===== src/rtl/tbl_seq.sv =====
`default_nettype none
// ============================================================================
// Module   : tbl_seq
// Brief    : Fill sequencer and round-robin read arbiter for the math seed table.
//            Macro TBL_SEQ_AUTOFILL_EN: reset enters FILL instead of IDLE.
// Revision : 1.0
// ============================================================================
module tbl_seq #(
  parameter int NREQ = 2,
  parameter int DW   = 68,
  parameter int NENT = 256
) (
  input  logic                 clk,
  input  logic                 rst,
  input  logic                 refill,
  input  logic                 fill_valid,
  output logic                 fill_ready,
  input  logic [7:0]           fill_addr,
  input  logic [DW-1:0]        fill_data,
  output logic                 fill_done,
  input  logic [NREQ-1:0]      req_valid,
  output logic [NREQ-1:0]      req_ready,
  input  logic [NREQ*DW-1:0]   req_A,
  input  logic [NREQ*2-1:0]    req_xtra,
  output logic [NREQ-1:0]      rsp_valid,
  output logic [DW-1:0]        rsp_data,
  output logic [DW-1:0]        tbl_A,
  output logic [DW-1:0]        tbl_B,
  output logic [1:0]           tbl_xtra,
  output logic                 tbl_is_read,
  output logic                 tbl_is_write,
  input  logic [DW-1:0]        tbl_res
);

  localparam int RRW      = (NREQ > 1) ? $clog2(NREQ) : 1;
  localparam int CW       = 9;
  localparam int ADDR_LSB = 46;

  localparam logic [1:0] S_IDLE = 2'd0;
  localparam logic [1:0] S_FILL = 2'd1;
  localparam logic [1:0] S_RUN  = 2'd2;
`ifdef TBL_SEQ_AUTOFILL_EN
  localparam logic [1:0] S_RESET = S_FILL;
`else
  localparam logic [1:0] S_RESET = S_IDLE;
`endif

  logic [1:0]      r_state;
  logic [1:0]      w_next;
  logic [CW-1:0]   r_cnt;
  logic [RRW-1:0]  r_rr;
  logic [RRW-1:0]  w_gnt_idx;
  logic [NREQ-1:0] w_gnt;
  logic [NREQ-1:0] r_rsp_valid;
  logic [DW-1:0]   r_rsp_data;
  logic [DW-1:0]   w_sel_a;
  logic [DW-1:0]   w_fill_b;
  logic [1:0]      w_sel_x;
  logic            w_any;
  logic            w_arb_en;
  logic            w_accept;
  logic            w_last;

  function automatic logic [RRW-1:0] f_slot(input logic [RRW-1:0] base, input int ofs);
    int s;
    s = int'(base) + ofs;
    if (s >= NREQ) s = s - NREQ;
    return RRW'(s);
  endfunction

  assign w_accept = fill_valid && (r_state == S_FILL);
  assign w_last   = w_accept && !refill && (r_cnt == CW'(NENT - 1));
  // refill pre-empts any lookup in the same cycle
  assign w_arb_en = (r_state == S_RUN) && !refill;

  always_comb begin
    w_gnt     = '0;
    w_gnt_idx = '0;
    w_any     = 1'b0;
    for (int k = 0; k < NREQ; k++) begin
      if (w_arb_en && !w_any && req_valid[f_slot(r_rr, k)]) begin
        w_any     = 1'b1;
        w_gnt_idx = f_slot(r_rr, k);
      end
    end
    if (w_any) w_gnt[w_gnt_idx] = 1'b1;
  end

  always_comb begin
    w_sel_a = '0;
    w_sel_x = '0;
    for (int i = 0; i < NREQ; i++) begin
      if (w_gnt[i]) begin
        w_sel_a = req_A[i*DW +: DW];
        w_sel_x = req_xtra[i*2 +: 2];
      end
    end
  end

  always_comb begin
    w_fill_b = '0;
    w_fill_b[ADDR_LSB +: 8] = fill_addr;
  end

  // State register
  always_ff @(posedge clk) begin
    if (rst) r_state <= S_RESET;
    else     r_state <= w_next;
  end

  // Next-state logic
  always_comb begin
    w_next = r_state;
    case (r_state)
      S_IDLE:  if (refill) w_next = S_FILL;
      S_FILL:  if (w_last) w_next = S_RUN;
      S_RUN:   if (refill) w_next = S_FILL;
      default: w_next = S_RESET;
    endcase
  end

  // Output logic
  always_comb begin
    fill_ready   = 1'b0;
    fill_done    = 1'b0;
    req_ready    = '0;
    tbl_A        = '0;
    tbl_B        = '0;
    tbl_xtra     = '0;
    tbl_is_read  = 1'b0;
    tbl_is_write = 1'b0;
    case (r_state)
      S_FILL: begin
        fill_ready = 1'b1;
        if (w_accept) begin
          tbl_is_write = 1'b1;
          tbl_A        = fill_data;
          tbl_B        = w_fill_b;
        end
      end
      S_RUN: begin
        fill_done = 1'b1;
        req_ready = w_gnt;
        if (w_any) begin
          tbl_is_read = 1'b1;
          tbl_A       = w_sel_a;
          tbl_xtra    = w_sel_x;
        end
      end
      default: ;
    endcase
  end

  // Words written during a refill cycle are not counted toward completion
  always_ff @(posedge clk) begin
    if (rst)           r_cnt <= '0;
    else if (refill)   r_cnt <= '0;
    else if (w_accept) r_cnt <= r_cnt + 1'b1;
  end

  always_ff @(posedge clk) begin
    if (rst)        r_rr <= '0;
    else if (w_any) r_rr <= f_slot(w_gnt_idx, 1);
  end

  always_ff @(posedge clk) begin
    if (rst) begin
      r_rsp_valid <= '0;
      r_rsp_data  <= '0;
    end else begin
      r_rsp_valid <= w_gnt;
      if (w_any) r_rsp_data <= tbl_res;
    end
  end

  assign rsp_valid = r_rsp_valid;
  assign rsp_data  = r_rsp_data;

endmodule
`default_nettype wire


===== config.mk =====
export PLATFORM = asap7
export DESIGN_NAME = tbl_seq
export DESIGN_NICKNAME = d
export VERILOG_FILES = /design/src/rtl/tbl_seq.sv
export SDC_FILE = /design/constraint.sdc
export NUM_CORES = 1
export LEC_CHECK = 0
export ABC_AREA = 1
export BUFFER_PORTS_ARGS = -buffer_cell BUFx2_ASAP7_75t_R
export CAP_MARGIN = 20
export CORE_AREA = 1 1 16.3 16.5
export CORNER = TC
export DETAILED_ROUTE_END_ITERATION = 7
export DIE_AREA = 0 0 17.3 17.5
export PLACE_DENSITY = 0.74
export SYNTH_ARGS = -nofsm -noshare
export SYNTH_HDL_FRONTEND = slang
export SYNTH_SLANG_ARGS = --single-unit

===== constraint.sdc =====
# times in ps, capacitances in fF
create_clock -name clk -period 260 [get_ports clk]
set_input_delay 52 -clock clk [delete_from_list [all_inputs] [get_ports clk]]
set_output_delay 52 -clock clk [all_outputs]
set_load 2 [all_outputs]

# Word-level counts from Yosys, hierarchy flattened
# Cells that the tools add are included.
[classes] addsub=6 n_lt_le_gt_ge=7 eq_ne=5 n_mux=35 n_reduce_logical=14
[ops] operator="two-way mux 68 bit" n=4
[ops] operator="case mux 68 bit (2 select lines)" n=1
[ops] operator="two-way mux 54 bit" n=2
[ops] operator="two-way mux 1 bit" n=18
[ops] operator="two-way mux 2 bit" n=8
[ops] operator="adder 9 x 1 -> 9 bit (second input constant)" n=1
[ops] operator="== test 9 x 8 -> 1 bit (second input constant)" n=1
[ops] operator="logical AND 1 bit" n=8
[ops] operator="< comparator 1 x 2 -> 1 bit (second input constant)" n=3
[ops] operator="adder 1 x 1 -> 2 bit (second input constant)" n=2
[ops] operator="greater-or-equal comparator 2 bit (second input constant)" n=2
[ops] operator="case mux 2 bit (2 select lines)" n=1
[ops] operator="OR reduction 2 bit" n=2
[ops] operator="subtractor 1 bit (second input constant)" n=3
[ops] operator="== test 2 x 1 -> 1 bit (second input constant)" n=1
[ops] operator="== test 2 bit (second input constant)" n=1
[ops] operator="greater-or-equal comparator 1 x 2 -> 1 bit (second input constant)" n=1
[ops] operator="logical NOT 1 bit" n=2
[ops] operator="logical NOT 2 bit" n=1
[ops] operator="inequality test 2 x 1 -> 1 bit (second input constant)" n=1
[ops] operator="inequality test 2 bit (second input constant)" n=1
[ops] operator="AND reduction 2 bit" n=1
[ops] operator="demux 1 bit (select 1 bit)" n=1
[ops] operator="greater-or-equal comparator 1 bit (second input constant)" n=1
[totals] ff_bits=82 inputBits=290 out_inout_bits=214 wordCells=72

# Depth between registers and ports, before layout
# Gate-level depths: netlist (run 1).
[depth] ltp_word=19 depth_mapped=8 mapped_depth_nobuf=6

# Worst setup path before layout (run 1)
# No wires, ideal clock.
[synth_path] kind="reg-to-output" start="reg r_state[1]" end="out tbl_xtra[0]" arrival_ps=239.7 required_ps=208.0 setup_slack_ps=-31.7 stages_incl_launch_ff=8 path_buffers=2 path_cell_list="DFFHQNx1 > INVx2 > AND3x4 > AND2x4 > BUFx12f > INVx4 > BUFx3 > OA211x2"
[synth_via] elab_chain_cells=17 word_cells_on_any_way=20 classes_between="order compare: 2; eq/ne: 1; mux: 11; reduce/logical: 6"
[synth_rtl] element="start, declared" line="48" rtl="logic [1:0] r_state;"
[synth_rtl] element="start signal, assigned" line="108" rtl="else r_state <= w_next;"
[synth_rtl] element="== test 2 bit (*)" line="74, 132"
[synth_rtl] element="logical AND 1 bit" line="74" rtl="assign w_arb_en = (r_state == S_RUN) && !refill;"
[synth_rtl] element="logical AND 1 bit" line="81" rtl="if (w_arb_en && !w_any && req_valid[f_slot(r_rr, k)]) begin"
[synth_rtl] element="two-way mux 1 bit" line="81"
[synth_rtl] element="logical NOT 1 bit" line="81"
[synth_rtl] element="logical AND 1 bit (2 in a row)" line="81"
[synth_rtl] element="two-way mux 1 bit" line="81"
[synth_rtl] element="< comparator 1 x 2 -> 1 bit (implied by the code) / greater-or-equal comparator 1 bit (equally long branches)" line="86" rtl="if (w_any) w_gnt[w_gnt_idx] = 1'b1;"
[synth_rtl] element="logical AND 1 bit (implied by the code)" line="86"
[synth_rtl] element="two-way mux 1 bit (implied by the code)" line="86"
[synth_rtl] element="demux 1 bit (select 1 bit)" line="86"
[synth_rtl] element="two-way mux 2 bit" line="86"
[synth_rtl] element="two-way mux 2 bit (2 in a row)" line="93" rtl="if (w_gnt[i]) begin"
[synth_rtl] element="two-way mux 2 bit" line="144" rtl="if (w_any) begin"
[synth_rtl] element="two-way mux 2 bit (*)" line="132" rtl="case (r_state)"
[synth_rtl] element="end, declared" line="29" rtl="output logic [1:0] tbl_xtra,"
# Mark *: on every way between the ends. The rest lies on a longest branch, timed or not.

# Final worst setup path (run 1)
[layout_path] start="reg r_state[0]" end="out tbl_A[52]"
[layout_via] elab_chain_cells=17 word_cells_on_any_way=23 classes_between="order compare: 2; eq/ne: 2; mux: 12; reduce/logical: 7"
[layout_rtl] element="== test 2 bit" line="74, 132"
[layout_rtl] element="logical AND 1 bit" line="74"
[layout_rtl] element="logical AND 1 bit" line="81"
[layout_rtl] element="two-way mux 1 bit" line="81"
[layout_rtl] element="logical NOT 1 bit" line="81"
[layout_rtl] element="logical AND 1 bit (2 in a row)" line="81"
[layout_rtl] element="two-way mux 1 bit" line="81"
[layout_rtl] element="< comparator 1 x 2 -> 1 bit (implied by the code) / greater-or-equal comparator 1 bit (equally long branches)" line="86"
[layout_rtl] element="logical AND 1 bit (implied by the code)" line="86"
[layout_rtl] element="two-way mux 1 bit (implied by the code)" line="86"
[layout_rtl] element="demux 1 bit (select 1 bit)" line="86"
[layout_rtl] element="two-way mux 2 bit" line="86"
[layout_rtl] element="two-way mux 68 bit (2 in a row)" line="93"
[layout_rtl] element="two-way mux 68 bit" line="144"
[layout_rtl] element="case mux 68 bit (2 select lines) (*)" line="132"
[layout_rtl] element="end, declared" line="27" rtl="output logic [DW-1:0] tbl_A,"
# Marks and branches as above.

==> run metrics, run 1 <==
area of placed instances 116 um^2; CTS tree built; antenna cell count 0; worst supply voltage drop on vdd 3.44 mV; fraction of synthesized cell area in xor and xnor cells 0%; maximum number of buffers from clock root to sink 2; root cell of the clock tree BUFx4_ASAP7_75t_R; clock latency on the worst-skew pair 65 ps; Final Util 53.5%; adder-cell share of the synthesized area 0%; critical path required time 208 ps; residual overflow from global routing 0; clk sink count 82; first-pass GRT wire length 4350 um; RSZ-0062 raised after global routing yes; Total Negative Setup Slacks -7354 ps; largest stage delay on the critical path 68 ps; power density over cell area 6890 nW/um^2; ratio of cells with drive above 1 in the final layout 46.8%; class of the worst hold path in2reg; highest achievable clock rate 2.77 GHz; Die Ht 17.5 um; clock transition at the registers of the reported paths 28 ps; number of flip-flops and latches in the synthesized netlist 82; net count reported at finish 1465; Placement Setup Slack -48.9 ps; largest clock skew in the final design 4.06 ps; area share of the largest cell type after synthesis 29.1%; Worst Setup Slack, final -101 ps; final number of setup-violating endpoints 104; violated checks setup timing; number of global-route vias before repair 7894; Avg Inst Size Synth 0.118 um^2; Critical R2R Launch r_state[0]$_SDFFE_PP0P_; drt total wl 2990 um; Slew Limit Headroom 68.1%; instance count after placement with tap cells included 1247; Die Span X 17.3 um; count of routing violations after the opening detailed-route iteration 81; timing startpoint of the critical path r_state[0]$_SDFFE_PP0P_; final clock period utilization by the worst path 139%; Fin. Hold Viols 0; launching element type of the critical path flip-flop; critical path capture point type output pin; sequential share of power 43.0%; capturing element of the worst setup path tbl_A[52]; Initial Util 35.1%; fraction of synthesis flops using an asynchronous set or reset pin 0%; switching part of the total power 29.8%; simple-gate area share of the yosys netlist 7.40%; Avg Vias per Cell 6.30; Netlist Area Pre-Place 82.2 um^2; count of final max-slew check failures 0; global routing usage summed across all routing layers 11.4%; largest net degree at the start of global routing 55; worst hold slack 4.06 ps; data arrival time of the worst path 309 ps; count of cell types in the netlist 33; dominant cell by count in the synthesized netlist INVx1_ASAP7_75t_R; Seq/Total Area, Yosys 29.1%; Synth top cells by count 150 x INVx1_ASAP7_75t_R, 138 x OAI21x1_ASAP7_75t_R, 88 x BUFx2_ASAP7_75t_R; average detailed-routed wire length per instance 2.31 um; Finished Layout Cells 1294; transition at the pin with the smallest max-transition slack 102 ps; worst reg2reg path endpoint rsp_data[48]$_SDFFE_PP0P_; total number of placement rows 57; via total after detailed routing 8157; standard cell with the maximum stage delay on the critical path DFFHQNx1_ASAP7_75t_R; critical path peak fanout 12; total CTS buffers 9; final routed DRC violation total 0; fraction of power consumed by combinational cells 25.2%; ordered list of cells on the worst path AND3x4 > AND2x6 > BUFx4f > BUFx12f > AOI22x1 > OAI21x1 > BUFx3; number of warnings reported in the yosys synthesis log 1; I/O Pins 504; GP Congestion 0.606; synthesized instance count 696; number of input and output port buffers inserted 443; Hold Path Stages 3; post-route cell area 125 um^2; clock network fraction of design power 31.8%; area added between synthesis and finish 52.6%; max-cap violations 0; number of nets still failing antenna checks after routing 0; leakage power 134 nW; core outline area 234 um^2; number of detailed-route iterations in the first pass 4; Synth area leader DFFHQNx1_ASAP7_75t_R; DP HPWL 2430 um; critical path type reg2out; ys flop type DFFHQNx1_ASAP7_75t_R; level count of the clock H-tree 3; setup slack, reg-to-reg -18 ps; run status finished, violations left; Compound-Gate Fraction of Synth Area 43.5%; final total power 0.864 mW; combinational family with the most area after synthesis compound AO/OA/AOI/OAI gates; shortest period the worst path allows 361 ps; Register-to-Register Path Depth 6; largest cells by area after synthesis DFFHQNx1_ASAP7_75t_R 29%, OAI21x1_ASAP7_75t_R 20%, AOI21x1_ASAP7_75t_R 10%; Internal 0.606 mW; net switching power figure 0.258 mW; area of the die 303 um^2
-- layout make-up --
type	count	area, um^2
Fill cell	1227	109
Clock buffer	11	1.56
Tie cell	60	2.62
Timing Repair Buffer	515	43.9
Inverter	154	7.01
Timing Repair inverter	1	0.102
Sequential cell	82	23.9
Multi-Input combinational cell	352	42.0
Tap cell	114	3.32
Clock inverter	5	0.889
-- state kept, by name, summed over array words and instances, names as in the netlist --
name       count
r_cnt          9
rsp_data      68
r_rr           1
rsp_valid      2
r_state        2
-- worst max-delay path: cells and delay by family, from the launching register on --
family | cells | cell delay, ps
DFF | 1 | 68
buffers and inverters | 3 | 71
AOI/OAI and AO/OA | 2 | 35
and+or+nand+nor | 2 | 65
-- what timing repair did --
action | in CTS | in global routing
setup buffers | 5 | 4
resized for setup | 114 | 13
endpoints found under the setup margin | 142 | 132
hold buffers | 0 | 14
hold endpoints to repair | 0 | 15
gates cloned | 10 | 1
pin swaps | 30 | 5
-- cell families (layout without fill, tap and decap cells) --
kind of cell,count (synthesis),after routing
compound gates,290,290
buf+inv,262,686
flops,82,82
simple gates,61,62
other cells,1,60
-- cell usage in the layout, fill, tap and decap left out, types with 3 or more instances in the layout --
cell type / n
BUFx2_ASAP7_75t_R: 390
INVx1_ASAP7_75t_R: 147
OAI21x1_ASAP7_75t_R: 138
BUFx3_ASAP7_75t_R: 85
DFFHQNx1_ASAP7_75t_R: 82
AOI21x1_ASAP7_75t_R: 72
TIELOx1_ASAP7_75t_R: 60
AOI22x1_ASAP7_75t_R: 51
NOR2x1_ASAP7_75t_R: 29
BUFx6f_ASAP7_75t_R: 24
OAI22x1_ASAP7_75t_R: 17
AND3x1_ASAP7_75t_R: 13
BUFx12f_ASAP7_75t_R: 10
BUFx4_ASAP7_75t_R: 9
AO21x1_ASAP7_75t_R: 6
NAND2x1_ASAP7_75t_R: 5
INVx2_ASAP7_75t_R: 3
NOR2x2_ASAP7_75t_R: 3
INVx5_ASAP7_75t_R: 3
INVx3_ASAP7_75t_R: 3
NAND3x1_ASAP7_75t_R: 3
BUFx24_ASAP7_75t_R: 3
BUFx16f_ASAP7_75t_R: 3
-- power by group through the flow --
stage,sequential (mW),combinational [mW],clock [mW]
after global placement,0.388,0.202,0
after floorplan,0.388,0.102,0
after detailed placement,0.388,0.203,0
final,0.372,0.217,0.275
after CTS,0.372,0.212,0.279
after global routing,0.371,0.227,0.291
-- worst min path at each step --
stage / endpoint / startpoint / slack, ps
after CTS: rsp_data[10]$_SDFFE_PP0P_ / tbl_res[10] / 1
after detailed placement: rsp_data[10]$_SDFFE_PP0P_ / rsp_data[10]$_SDFFE_PP0P_ / 53
after floorplan: rsp_data[10]$_SDFFE_PP0P_ / rsp_data[10]$_SDFFE_PP0P_ / 51
final: rsp_data[5]$_SDFFE_PP0P_ / tbl_res[5] / 4
after global routing: rsp_data[21]$_SDFFE_PP0P_ / tbl_res[21] / 0.1
after global placement: rsp_data[62]$_SDFFE_PP0P_ / rsp_data[62]$_SDFFE_PP0P_ / 53
-- metal layers --
layer | vias up | share of wire (%) | routed length [um] | track usage (%)
M7 | - | 0 | 0 | 0
M6 | 0 | 0 | 0 | 0
M5 | 0 | 7.8 | 232 | 4.98
M4 | 257 | 18 | 551 | 8.29
M3 | 763 | 41 | 1230 | 20.2
M2 | 4027 | 33 | 972 | 23.3
M1 | 3110 | - | - | -
Note: power is estimated with default switching activity, not from simulation.
==> run 2, diff against run 1 <==
- clock period: 260 -> 320 ps (I/O delays scaled with it)
==> run 2 against run 1 <==
Against the previous run: the flow still finishes with violations (setup timing); cell area decreased by 2.0%; combinational power is 23% lower; non-clock buffer count fell by 23; flip-flop and latch count unchanged; critical path type unchanged; count of clock-buffer cells in the layout up 1; largest cell class is now multi-input gates; die area did not move; clock power fell by 17%.
==> run metrics, run 2 (synthesized netlist as in run 1, its figures left out) <==
run status finished, violations left; violated checks setup timing; total number of placement rows 57; clk sink count 82; Worst Setup Slack, final -53.0 ps; ratio of cells with drive above 1 in the final layout 46.1%; root cell of the clock tree BUFx4_ASAP7_75t_R; number of detailed-route iterations in the first pass 4; final total power 0.699 mW; layout filler cell count 1256; Critical R2R Launch r_state[1]$_SDFFE_PP0P_; cts-stage hold buffer count 0; total area of multi-input combinational cells 42.3 um^2; max-cap violations 0; clock transition at the registers of the reported paths 32 ps; count of final max-slew check failures 0; Finished Layout Cells 1271; I/O Pins 504; total CTS buffers 9; register area 23.9 um^2; RSZ-0062 raised after global routing yes; power density over cell area 5690 nW/um^2; via total after detailed routing 8042; transition at the pin with the smallest max-transition slack 220 ps; critical path required time 256 ps; level count of the clock H-tree 3; critical path peak fanout 11; launching element type of the critical path flip-flop; first-pass GRT wire length 4240 um; residual overflow from global routing 0; largest net degree at the start of global routing 106; Final Util 52.5%; leakage power 129 nW; average detailed-routed wire length per instance 2.37 um; drt total wl 3010 um; global routing usage summed across all routing layers 11.2%; Total Negative Setup Slacks -3268 ps; worst reg2reg path endpoint rsp_data[65]$_SDFFE_PP0P_; final routed DRC violation total 0; critical path type reg2out; Fin. Hold Viols 0; capturing element of the worst setup path tbl_A[28]; setup slack, reg-to-reg 9 ps; critical path capture point type output pin; number of input and output port buffers inserted 443; core outline area 234 um^2; most common cell after layout, fill and taps aside BUFx2_ASAP7_75t_R; net count reported at finish 1442; Die Ht 17.5 um; instance count after placement with tap cells included 1231; highest achievable clock rate 2.68 GHz; Register-to-Register Path Depth 7; DP HPWL 2450 um; CTS tree built; final number of setup-violating endpoints 74; Slew Limit Headroom 31.3%; shortest period the worst path allows 373 ps; maximum number of buffers from clock root to sink 2; data arrival time of the worst path 309 ps; GP Congestion 0.595; number of flip-flops under the largest register name 68; number of nets still failing antenna checks after routing 0; Die Span X 17.3 um; antenna cell count 0; largest clock skew in the final design 3.93 ps; timing startpoint of the critical path r_state[1]$_SDFFE_PP0P_; area of the die 303 um^2; final clock period utilization by the worst path 117%; Avg Vias per Cell 6.33; class of the worst hold path in2reg; number of global-route vias before repair 7785; count of routing violations after the opening detailed-route iteration 116; worst hold slack 13.0 ps; area added between synthesis and finish 49.6%; commonest cells after routing, fill and taps aside 384 x BUFx2_ASAP7_75t_R, 148 x INVx1_ASAP7_75t_R, 138 x OAI21x1_ASAP7_75t_R, 82 x DFFHQNx1_ASAP7_75t_R, 77 x BUFx3_ASAP7_75t_R; worst supply voltage drop on vdd 2.52 mV; Initial Util 35.1%; clock latency on the worst-skew pair 64 ps
==> run 2: changes by cell type in the layout (fill, tap and decap cells not counted), moves of 2 or more <==
cell / change
BUFx12f_ASAP7_75t_R: -3
BUFx2_ASAP7_75t_R: -6
BUFx3_ASAP7_75t_R: -8
BUFx4f_ASAP7_75t_R: +3
BUFx6f_ASAP7_75t_R: -8
INVx5_ASAP7_75t_R: -2
NOR2x1_ASAP7_75t_R: -5
NOR2x2_ASAP7_75t_R: +5
==> run 2: power by group <==
group / switching, mW / total [mW] / internal (mW)
registers: 0.000442 / 0.302 / 0.301
clock network: 0.120 / 0.229 / 0.109
logic: 0.0883 / 0.168 / 0.0795
==> run 2: worst min path at each step <==
stage                              startpoint                   endpoint  slack [ps]  depth (start not counted)
floorplan           rsp_data[10]$_SDFFE_PP0P_  rsp_data[10]$_SDFFE_PP0P_          51                          1
global placement    rsp_data[60]$_SDFFE_PP0P_  rsp_data[60]$_SDFFE_PP0P_          53                          1
detailed placement  rsp_data[35]$_SDFFE_PP0P_  rsp_data[35]$_SDFFE_PP0P_          53                          1
CTS                                       rst    r_state[1]$_SDFFE_PP0P_          12                          2
global route                      tbl_res[45]  rsp_data[45]$_SDFFE_PP0P_           9                          3
finish                            tbl_res[51]  rsp_data[51]$_SDFFE_PP0P_          13                          3
==> run 2: per-layer routing <==
| metal | share of wire, % | wire length, um | up-vias | track usage [%] |
|---|---|---|---|---|
| M2 | 30 | 901 | 3935 | 21.8 |
| M7 | 0.17 | 5 | - | 0 |
| M1 | - | - | 3064 | - |
| M4 | 19 | 569 | 253 | 8.46 |
| M5 | 7.7 | 232 | 2 | 4.73 |
| M3 | 43 | 1300 | 786 | 20.3 |
| M6 | 0 | 0 | 2 | 0 |
==> run 2: repair_timing <==
item                       4_1_cts  5_1_grt
setup endpoints to repair       82       75
gates resized for setup         58       53
setup buffers                    4       10
cloned                           2       10
pin swaps                        1       19
==> run 2: metrics by stage <==
stage          setup slack, ps  cell area [um^2]
2_1_floorplan             16.3              84.7
3_3_place_gp             -4.73               114
3_5_place_dp             -7.29               114
4_1_cts                  -49.6               119
5_1_grt                  -65.8               123
6_report                 -53.0               123
==> run 2: final cells by class <==
class | instances | area share (%)
Multi-Input combinational cell | 352 | 34.4
Timing Repair Buffer | 492 | 33.2
Tie cell | 60 | 2.13
Timing Repair inverter | 1 | 0.261
Sequential cell | 82 | 19.5
Inverter | 154 | 5.72
Clock buffer | 12 | 1.36
Tap cell | 114 | 2.70
Clock inverter | 4 | 0.700
==> run 2: critical path, stage by stage (launching register included) <==
cell and delay (ps):
DFFHQNx1_ASAP7_75t_R 60, INVx2_ASAP7_75t_R 14, AND3x4_ASAP7_75t_R 31, AND2x6_ASAP7_75t_R 32, NOR2x2_ASAP7_75t_R 18, INVx5_ASAP7_75t_R 19
BUFx6f_ASAP7_75t_R 27, OAI21x1_ASAP7_75t_R 15, BUFx3_ASAP7_75t_R 23
==> run 3, diff against run 2 <==
- CORE_AREA: 1 1 16.3 16.5 -> 1 1 16.2 16.4
- DIE_AREA: 0 0 17.3 17.5 -> 0 0 17.2 17.4
- PLACE_DENSITY: 0.74 -> 0.72
- clock period: 320 -> 450 ps (I/O delays scaled with it)
==> run 3 against run 2 <==
Against the previous run: the flow finishes with violations (slew limit); clock skew about the same; sequential power fell by 29%; die area fell by 1.1%; clock power down 30%; count of clock-buffer cells in the layout stayed put; cell area is 6.2% lower; critical endpoint is now tbl_A[7].
==> run metrics, run 3 (synthesized netlist as in run 1, its figures left out) <==
run status finished, violations left; violated checks slew limit; cts-stage hold buffer count 0; area of the die 299 um^2; net count reported at finish 1409; launching element type of the critical path flip-flop; CTS tree built; number of nets still failing antenna checks after routing 0; level count of the clock H-tree 3; average detailed-routed wire length per instance 2.28 um; final clock period utilization by the worst path 99.9%; maximum number of buffers from clock root to sink 2; critical path type reg2out; via total after detailed routing 7789; number of global-route vias before repair 7416; transition at the pin with the smallest max-transition slack 339 ps; worst supply voltage drop on vdd 1.48 mV; largest clock skew in the final design 3.89 ps; area added between synthesis and finish 40.3%; ordered list of cells on the worst path INVx1 > NAND3x2 > INVx2 > BUFx10 > AOI22x1 > OAI21x1 > BUFx2; largest net degree at the start of global routing 113; max-cap violations 0; standard cell with the maximum stage delay on the critical path DFFHQNx1_ASAP7_75t_R; Avg Vias per Cell 6.31; count of final max-slew check failures 53; critical path peak fanout 54; total area of multi-input combinational cells 41.8 um^2; Die Ht 17.4 um; global routing usage summed across all routing layers 10.9%; commonest cells after routing, fill and taps aside 443 x BUFx2_ASAP7_75t_R, 149 x INVx1_ASAP7_75t_R, 138 x OAI21x1_ASAP7_75t_R, 82 x DFFHQNx1_ASAP7_75t_R, 72 x AOI21x1_ASAP7_75t_R; count of routing violations after the opening detailed-route iteration 108; shortest period the worst path allows 450 ps; highest achievable clock rate 2.22 GHz; critical path required time 360 ps; total CTS buffers 9; Die Span X 17.2 um; Fin. Hold Viols 0; kind of cell adding the most delay to the critical path buffers and inverters; class of the worst hold path in2reg; ratio of cells with drive above 1 in the final layout 43.8%; RSZ-0062 raised after global routing no; Slew Limit Headroom -6.04%; total number of placement rows 56; Total Negative Setup Slacks 0 ps; register area 23.9 um^2; residual overflow from global routing 0; power density over cell area 4240 nW/um^2; Final Util 50.2%; leakage power 109 nW; final total power 0.489 mW; root cell of the clock tree BUFx4_ASAP7_75t_R; final routed DRC violation total 0; clk sink count 82; layout filler cell count 1247; final number of setup-violating endpoints 0; clock transition at the registers of the reported paths 26 ps; drt total wl 2810 um; Critical path buffers and inverters 4; antenna cell count 0; critical path capture point type output pin; DP HPWL 2420 um; I/O Pins 504; number of detailed-route iterations in the first pass 4; clock latency on the worst-skew pair 64 ps; first-pass GRT wire length 4120 um; Initial Util 35.8%; GP Congestion 0.633; worst hold slack 41.3 ps; data arrival time of the worst path 360 ps; most common cell after layout, fill and taps aside BUFx2_ASAP7_75t_R; instance count after placement with tap cells included 1218; core outline area 229 um^2; Finished Layout Cells 1235; largest stage delay on the critical path 69 ps; number of flip-flops under the largest register name 68; number of input and output port buffers inserted 443
[run 3: repair_timing]
item                                    4_1_cts  5_1_grt
endpoints found under the hold margin         0        0
setup buffers                                 1        1
cloned                                        0        0
pin swaps                                     0        2
resized for setup                             0        2
endpoints found under the setup margin       30       12
[run 3: power breakdown]
part / internal (mW) / switching, mW / total (mW) / leakage (nW)
logic: 0.0531 / 0.0608 / 0.114 / 88.2
clock network: 0.0808 / 0.0794 / 0.160 / 2.78
registers: 0.214 / 0.000403 / 0.215 / 17.9
[run 3: path summary, 6_finish.rpt]
kind,end,start,cells after the start,slack [ps]
max,tbl_A[7],r_state[0]$_SDFFE_PP0P_,7,0.4
max reg2reg,rsp_data[2]$_SDFFE_PP0P_,r_state[0]$_SDFFE_PP0P_,5,109
min reg2reg,rsp_data[57]$_SDFFE_PP0P_,rsp_data[57]$_SDFFE_PP0P_,1,52
min,r_state[0]$_SDFFE_PP0P_,rst,2,41
[run 3: area by class of cell]
class | count | area share [%]
tie cells | 60 | 2.28
multi-input cells | 351 | 36.3
flip-flops and latches | 82 | 20.7
inverters | 154 | 6.00
clock buffers | 12 | 1.53
well taps | 112 | 2.83
clock inverters | 3 | 0.443
repair buffers | 461 | 29.9
[run 3: stage by stage]
step / instance area [um^2] / setup WS (ps)
after floorplan: 84.7 / 105
after global placement: 113 / 35.6
after detailed placement: 113 / 31.4
after CTS: 115 / 14.7
after global routing: 115 / 0.509
final: 115 / 0.351
[run 3: worst register-to-register path: stages, from the launching register on]
cell,delay [ps]
DFFHQNx1_ASAP7_75t_R,69
AND3x4_ASAP7_75t_R,39
OAI21x1_ASAP7_75t_R,24
BUFx10_ASAP7_75t_R,36
OAI21x1_ASAP7_75t_R,148
AOI21x1_ASAP7_75t_R,17
[run 3: routing by layer]
metal,up-vias,track usage [%],wire [um]
M1,2996,-,-
M2,3779,21.1,859
M3,760,19.3,1170
M4,250,9.18,560
M5,4,4.50,215
M6,0,0,0
M7,-,0,0
